==> config.mk <==
export PLATFORM = asap7
export DESIGN_NAME = sink_apb_master_flat
export DESIGN_NICKNAME = d
export VERILOG_FILES = /design/src/rtl/sink_apb_master_pkg.sv /design/src/rtl/sink_apb_master_if.sv /design/src/rtl/sink_apb_master_apb_timeout_counter.sv /design/src/rtl/sink_apb_master.sv /design/src/flat_wrapper.sv
export SDC_FILE = /design/constraint.sdc
export NUM_CORES = 1
export LEC_CHECK = 0
export BUFFER_PORTS_ARGS = -buffer_cell BUFx4_ASAP7_75t_R
export CAP_MARGIN = 20
export CORE_ASPECT_RATIO = 1.75
export CORE_UTILIZATION = 49
export CORNER = BC
export CTS_CLUSTER_SIZE = 25
export DETAILED_ROUTE_END_ITERATION = 8
export GPL_TIMING_DRIVEN = 0
export PLACE_DENSITY = 0.83
export SYNTH_ARGS = -nofsm -noshare
export SYNTH_HDL_FRONTEND = slang
export SYNTH_SLANG_ARGS = --single-unit
==> constraint.sdc <==
# times in ps, capacitances in fF
create_clock -name i_clk_sink -period 180 [get_ports i_clk_sink]
set_input_delay 27 -clock i_clk_sink [delete_from_list [all_inputs] [get_ports i_clk_sink]]
set_output_delay 27 -clock i_clk_sink [all_outputs]
set_load 2 [all_outputs]
==> src/rtl/sink_apb_master_pkg.sv <==
// Shared AHB-to-APB bridge definitions: FSM states,
// request packet field positions and response width.
package sink_apb_master_pkg;

  typedef enum logic [1:0] {
    IDLE,
    SETUP,
    ACCESS,
    RESP
  } state_t;

  localparam int BR_ADDR_WIDTH = 32;
  localparam int BR_DATA_WIDTH = 32;

  localparam int DATA_MSB = BR_DATA_WIDTH - 1;
  localparam int ADDR_LSB = BR_DATA_WIDTH;
  localparam int ADDR_MSB =
    BR_DATA_WIDTH + BR_ADDR_WIDTH - 1;
  localparam int RW_BIT =
    BR_DATA_WIDTH + BR_ADDR_WIDTH + 1;

  function automatic int rsp_width(
    input int dw
  );
    return dw + 1;
  endfunction

endpackage

==> src/rtl/sink_apb_master_if.sv <==
// Request/response FIFO ports and APB bus
// of the bridge sink side.
interface sink_apb_master_if #(
  parameter int ADDR_WIDTH = 32,
  parameter int DATA_WIDTH = 32
);
  import sink_apb_master_pkg::*;

  localparam int PW = ADDR_WIDTH + DATA_WIDTH + 2;
  localparam int RW = rsp_width(DATA_WIDTH);

  logic                  i_req_empty;
  logic [PW-1:0]         i_req_packet;
  logic                  o_req_rd_en;
  logic                  i_rsp_full;
  logic                  o_rsp_wr_en;
  logic [RW-1:0]         o_rsp_packet;
  logic                  o_psel;
  logic                  o_penable;
  logic                  o_pwrite;
  logic [ADDR_WIDTH-1:0] o_paddr;
  logic [DATA_WIDTH-1:0] o_pwdata;
  logic                  i_pready;
  logic                  i_pslverr;
  logic [DATA_WIDTH-1:0] i_prdata;

  modport master (
    input  i_req_empty, i_req_packet,
    input  i_rsp_full,
    input  i_pready, i_pslverr, i_prdata,
    output o_req_rd_en,
    output o_rsp_wr_en, o_rsp_packet,
    output o_psel, o_penable, o_pwrite,
    output o_paddr, o_pwdata
  );

  modport slave (
    output i_req_empty, i_req_packet,
    output i_rsp_full,
    output i_pready, i_pslverr, i_prdata,
    input  o_req_rd_en,
    input  o_rsp_wr_en, o_rsp_packet,
    input  o_psel, o_penable, o_pwrite,
    input  o_paddr, o_pwdata
  );

endinterface

==> src/rtl/sink_apb_master_apb_timeout_counter.sv <==
// ACCESS-phase wait counter; built only
// with APB_TIMEOUT_EN defined.
`ifdef APB_TIMEOUT_EN
module apb_timeout_counter #(
  parameter int LIMIT = 16
) (
  input  logic clk,
  input  logic rst,
  input  logic clear,
  input  logic inc,
  output logic expired
);

  localparam int CW = $clog2(LIMIT) + 1;

  logic [CW-1:0] cnt;

  always_ff @(posedge clk) begin
    if (rst || clear) begin
      cnt <= '0;
    end else if (inc && !expired) begin
      cnt <= cnt + 1'b1;
    end
  end

  assign expired = (cnt == CW'(LIMIT - 1));

endmodule
`endif

==> src/rtl/sink_apb_master.sv <==
// Sink-side APB master of the AHB-to-APB bridge.
// Define APB_TIMEOUT_EN to bound ACCESS wait states.
module sink_apb_master
  import sink_apb_master_pkg::*;
#(
  parameter int ADDR_WIDTH = BR_ADDR_WIDTH,
  parameter int DATA_WIDTH = BR_DATA_WIDTH,
  parameter int PACKET_WIDTH =
    ADDR_WIDTH + DATA_WIDTH + 2
`ifdef APB_TIMEOUT_EN
  ,
  parameter int TIMEOUT_CYCLES = 16
`endif
) (
  input  logic i_clk_sink,
  input  logic i_rst_sink,
  input  logic i_sink_sleep_req,
  output logic o_sink_sleep_ack,
  output logic sink_sleep_status,
  sink_apb_master_if.master bus
);

  localparam int F_RW   = PACKET_WIDTH - 1;
  localparam int F_RSVD = PACKET_WIDTH - 2;
  localparam int F_AMSB = PACKET_WIDTH - 3;
  localparam int F_ALSB = DATA_WIDTH;
  localparam int F_DMSB = DATA_WIDTH - 1;
  localparam int RSP_W  = rsp_width(DATA_WIDTH);

  state_t state;
  state_t state_n;

  logic             sleep_q;
  logic             load;
  logic             cap;
  logic             done;
  logic             rd_en;
  logic             wr_en;
  logic [RSP_W-1:0] rsp_d;
  logic             unused_rsvd;

  assign unused_rsvd = bus.i_req_packet[F_RSVD];

`ifdef APB_TIMEOUT_EN
  logic expired;

  apb_timeout_counter #(
    .LIMIT(TIMEOUT_CYCLES)
  ) u_timeout (
    .clk    (i_clk_sink),
    .rst    (i_rst_sink),
    .clear  (state == SETUP),
    .inc    (state == ACCESS && !bus.i_pready),
    .expired(expired)
  );

  // A timed-out read reports a bus error
  assign done  = bus.i_pready | expired;
  assign rsp_d = bus.i_pready
    ? {bus.i_pslverr, bus.i_prdata}
    : {1'b1, {DATA_WIDTH{1'b0}}};
`else
  assign done  = bus.i_pready;
  assign rsp_d = {bus.i_pslverr, bus.i_prdata};
`endif

  always_comb begin
    state_n = state;
    load    = 1'b0;
    cap     = 1'b0;
    rd_en   = 1'b0;
    wr_en   = 1'b0;
    unique case (state)
      IDLE: begin
        if (!bus.i_req_empty &&
            !i_sink_sleep_req && !sleep_q) begin
          rd_en   = 1'b1;
          load    = 1'b1;
          state_n = SETUP;
        end
      end
      SETUP: state_n = ACCESS;
      ACCESS: begin
        if (done) begin
          cap     = !bus.o_pwrite;
          state_n = bus.o_pwrite ? IDLE : RESP;
        end
      end
      RESP: begin
        if (!bus.i_rsp_full) begin
          wr_en   = 1'b1;
          state_n = IDLE;
        end
      end
      default: state_n = IDLE;
    endcase
    // No FIFO traffic on a reset edge
    if (i_rst_sink) begin
      rd_en = 1'b0;
      wr_en = 1'b0;
    end
  end

  always_ff @(posedge i_clk_sink) begin
    if (i_rst_sink) begin
      state            <= IDLE;
      sleep_q          <= 1'b0;
      bus.o_paddr      <= '0;
      bus.o_pwdata     <= '0;
      bus.o_pwrite     <= 1'b0;
      bus.o_rsp_packet <= '0;
    end else begin
      state   <= state_n;
      sleep_q <= (state == IDLE) && i_sink_sleep_req;
      if (load) begin
        bus.o_paddr  <= bus.i_req_packet[F_AMSB:F_ALSB];
        bus.o_pwdata <= bus.i_req_packet[F_DMSB:0];
        bus.o_pwrite <= bus.i_req_packet[F_RW];
      end
      if (cap) begin
        bus.o_rsp_packet <= rsp_d;
      end
    end
  end

  assign bus.o_psel    = (state == SETUP) ||
                         (state == ACCESS);
  assign bus.o_penable = (state == ACCESS);
  assign bus.o_req_rd_en = rd_en;
  assign bus.o_rsp_wr_en = wr_en;
  assign o_sink_sleep_ack  = sleep_q;
  assign sink_sleep_status = sleep_q;

endmodule

==> src/flat_wrapper.sv <==
// flat-port wrapper written by rule: the top's interface ports become plain ports
module sink_apb_master_flat import sink_apb_master_pkg::*;
#(
  parameter int ADDR_WIDTH = BR_ADDR_WIDTH,
  parameter int DATA_WIDTH = BR_DATA_WIDTH,
  parameter int PACKET_WIDTH =
    ADDR_WIDTH + DATA_WIDTH + 2

)
  (i_clk_sink, i_rst_sink, i_sink_sleep_req, o_sink_sleep_ack, sink_sleep_status, bus_i_req_empty, bus_i_req_packet, bus_i_rsp_full, bus_i_pready, bus_i_pslverr, bus_i_prdata, bus_o_req_rd_en, bus_o_rsp_wr_en, bus_o_rsp_packet, bus_o_psel, bus_o_penable, bus_o_pwrite, bus_o_paddr, bus_o_pwdata);
  sink_apb_master_if #(.ADDR_WIDTH(ADDR_WIDTH), .DATA_WIDTH(DATA_WIDTH)) bus_i ();
  input  logic i_clk_sink;
  input  logic i_rst_sink;
  input  logic i_sink_sleep_req;
  output logic o_sink_sleep_ack;
  output logic sink_sleep_status;
  input wire logic [$bits(bus_i.i_req_empty)-1:0] bus_i_req_empty;
  input wire logic [$bits(bus_i.i_req_packet)-1:0] bus_i_req_packet;
  input wire logic [$bits(bus_i.i_rsp_full)-1:0] bus_i_rsp_full;
  input wire logic [$bits(bus_i.i_pready)-1:0] bus_i_pready;
  input wire logic [$bits(bus_i.i_pslverr)-1:0] bus_i_pslverr;
  input wire logic [$bits(bus_i.i_prdata)-1:0] bus_i_prdata;
  output wire logic [$bits(bus_i.o_req_rd_en)-1:0] bus_o_req_rd_en;
  output wire logic [$bits(bus_i.o_rsp_wr_en)-1:0] bus_o_rsp_wr_en;
  output wire logic [$bits(bus_i.o_rsp_packet)-1:0] bus_o_rsp_packet;
  output wire logic [$bits(bus_i.o_psel)-1:0] bus_o_psel;
  output wire logic [$bits(bus_i.o_penable)-1:0] bus_o_penable;
  output wire logic [$bits(bus_i.o_pwrite)-1:0] bus_o_pwrite;
  output wire logic [$bits(bus_i.o_paddr)-1:0] bus_o_paddr;
  output wire logic [$bits(bus_i.o_pwdata)-1:0] bus_o_pwdata;
  assign bus_i.i_req_empty = bus_i_req_empty;
  assign bus_i.i_req_packet = bus_i_req_packet;
  assign bus_i.i_rsp_full = bus_i_rsp_full;
  assign bus_i.i_pready = bus_i_pready;
  assign bus_i.i_pslverr = bus_i_pslverr;
  assign bus_i.i_prdata = bus_i_prdata;
  assign bus_o_req_rd_en = bus_i.o_req_rd_en;
  assign bus_o_rsp_wr_en = bus_i.o_rsp_wr_en;
  assign bus_o_rsp_packet = bus_i.o_rsp_packet;
  assign bus_o_psel = bus_i.o_psel;
  assign bus_o_penable = bus_i.o_penable;
  assign bus_o_pwrite = bus_i.o_pwrite;
  assign bus_o_paddr = bus_i.o_paddr;
  assign bus_o_pwdata = bus_i.o_pwdata;
  sink_apb_master #(.ADDR_WIDTH(ADDR_WIDTH), .DATA_WIDTH(DATA_WIDTH), .PACKET_WIDTH(PACKET_WIDTH)) u_core (.i_clk_sink(i_clk_sink), .i_rst_sink(i_rst_sink), .i_sink_sleep_req(i_sink_sleep_req), .o_sink_sleep_ack(o_sink_sleep_ack), .sink_sleep_status(sink_sleep_status), .bus(bus_i));
endmodule
==> impl_metrics.toml <==
[critical_path]
setup.worst_path.class = "register to output port"
startpoint_type = "register"
worst_r2r_startpoint = "u_core.state[0]$_SDFFE_PP0P_"
crit_required_ps = 153
crit_fanout = 4
cp.arrival_ps = 167
rrSetupSlack_ps = 5
cp-end-kind = "output port"
r2r-end = "u_core.bus.o_pwdata[29]$_SDFFE_PP0P_"
reg2regPathDepth = 7

[floorplan]
start_util = 0.496
core_area_um2 = 126
rows = 55
die_w_um = 10.5
pin_count = 209
die_h_um = 16.9
die_area_um2 = 178

[place]
gp_congestion = 0.560
io_buffer_count = 207
post-dp-hpwl_um = 1330
pre_cts_ws_ps = -0.259

[clocking]
numCtsBuffers = 9
path_clk_slew_ps = 22
clock_sinks = 101
cts_root_buf = "BUFx4"
htreeDepth = 3
clk_latency_ps = 49
cts_tree = "built"
clockBufferDepth = 2

[layout]
multi_input_comb_area_um2 = 23.5
fillCellCount = 641
diodes = 0
area_delta_synth_final_pct = 43.6
layout-drive-gt1-share = 0.563
seq_area_um2 = 29.5
nNetsFinal = 801

[logic_synthesis]
synth_cells = 470
synth_area_per_cell_um2 = 0.133
synthArstFlopShare = 0
yosysTopAreaCellShare = 0.471
netlist_top_cells_count = "103 x INVx1, 101 x DFFHQNx1, 99 x OA211x2, 99 x OR4x1, 35 x BUFx2"
yosys-top-cells-area = "DFFHQNx1 47%, OA211x2 18%, OR4x1 16%"
syn_area_um2 = 62.5
synth_top_area_cell = "DFFHQNx1"
synth.most_common_cell = "INVx1"
yosysWarnings = 1
synth_cell_types = 20
synth_seq_area_share = 0.471
ys_seq_elements = 101
synth_top_flop_cell = "DFFHQNx1"
synth_nets = 575

[global_routing]
globalRouteTotalUtil = 0.113
grt_pass1_vias = 5394
grt_pass1_wl_um = 2600
grt_max_degree = 18
overflow = 0

[route]
drc = 0
drt_iter0_drc = 99
via_per_inst = 6.62
via_count = 5366
drt_wl_total_um = 1670
wl_per_cell_um = 2.06
firstDrtPassIters = 3
detail-route-antenna-nets = 0

[pwr]
p_leak_nw = 60.8
total_power_w = 0.00191
p_per_area_nw_per_um2 = 21300
vdd_ir_drop_max_v = 0.00604

[timing]
slew_viol_final = 0
final.setup_skew_ps = 2.98
maxSlewHeadroom = 0.880
layout_setup_ws_ps = -13.7
rsz0062_at_grt = "yes"
tightest_slew_ps = 38.5
max_freq_mhz = 5160
finalHoldViolCount = 0
setup_violations = 4
tns_ps = -35.0
final.period_utilization = 1.08
period_needed_ps = 194

[min_path]
hold_start = "i_sink_sleep_req"
hold_path_class = "input port to register"
min_path_cells = 3
whs_endpoint = "u_core.o_sink_sleep_ack$_SDFF_PP0_"

[outcome]
run_status = "finished with violations"
violations = "negative setup slack"

[job]
cap_violations = 0
-- stage by stage --
step,util,hold slack (ps),area [µm²],std cells
global placement,0.690,46.5,86.8,787
floorplan,-,27.7,62.5,470
CTS,0.711,3.69,89.5,809
global route,0.713,2.94,89.8,811
detailed placement,0.690,46.8,86.8,787
finish,0.713,4.78,89.8,811
-- layout make-up --
class,count,share of cell area
inverter,104,0.0512
tap,110,0.0357
timing repair buffer,219,0.248
multi-input combinational,211,0.261
buffer,50,0.0552
sequential,101,0.328
clock buffer,11,0.0123
clock inverter,5,0.00812
-- timing repair --
item,4_1_cts,5_1_grt
cloned,1,0
endpoints found under the hold margin,1,0
hold buffers,1,0
setup endpoints to repair,6,50
setup buffers,8,2
pin swaps,3,1
resized for setup,12,5
-- worst max-delay path by stage --
stage,start,end
finish,u_core.state[1]$_SDFFE_PP0P_,bus_o_rsp_wr_en
global route,u_core.state[1]$_SDFFE_PP0P_,bus_o_rsp_wr_en
detailed placement,u_core.state[1]$_SDFFE_PP0P_,bus_o_rsp_wr_en
floorplan,u_core.state[1]$_SDFFE_PP0P_,bus_o_rsp_wr_en
global placement,u_core.state[1]$_SDFFE_PP0P_,bus_o_rsp_wr_en
CTS,u_core.state[1]$_SDFFE_PP0P_,bus_o_req_rd_en
-- power breakdown --
part | total [W] | switching, W | internal, W
clock network | 0.000473 | 0.000308 | 0.000165
logic | 0.000502 | 0.000214 | 0.000289
registers | 0.000938 | 0.0000167 | 0.000921
-- cells by family (layout without fill, tap and decap cells) --
kind of cell           count (synthesis)  count (layout)  synth area share
buffers and inverters                158             389             0.154
AND/OR/NAND/NOR                      108             108             0.180
AO/OA/AOI/OAI                        102             102             0.192
flip-flops                           101             101             0.471
XOR/XNOR                               1               1           0.00257
-- layout by cell type (no fill, tap or decap), types with 2 or more instances in the layout --
master and instances:
AND4x1 2, BUFx2 33, BUFx3 10, BUFx4 213
BUFx4f 10, BUFx6f 13, DFFHQNx1 101, INVx1 102
INVx3 2, INVx6 2, OA211x2 99, OA21x2 2
OR4x1 99
-- routing by layer --
layer / track usage / wire length [µm] / vias up / share of wire
M5: 0.0518 / 115 / 2 / 0.069
M6: 0 / 0 / 2 / 0
M7: 0 / 0 / - / 0
M1: - / - / 2112 / -
M2: 0.202 / 520 / 2753 / 0.31
M4: 0.0488 / 184 / 121 / 0.11
M3: 0.247 / 846 / 376 / 0.51
-- critical path, cell delays in order, from the launching register on --
cell	delay, ps
DFFHQNx1	41
BUFx3	17
BUFx6f	13
OR4x1	24
INVx1	8
BUFx4f	14
-- registers in the layout (all words and copies together), names as in the netlist --
signal                   cells
u_core.bus.o_rsp_packet     33
u_core.bus.o_paddr          32
u_core.bus.o_pwdata         32
u_core.state                 2
u_core.bus.o_pwrite          1
u_core.o_sink_sleep_ack      1
(Power assumes the default switching activity.)
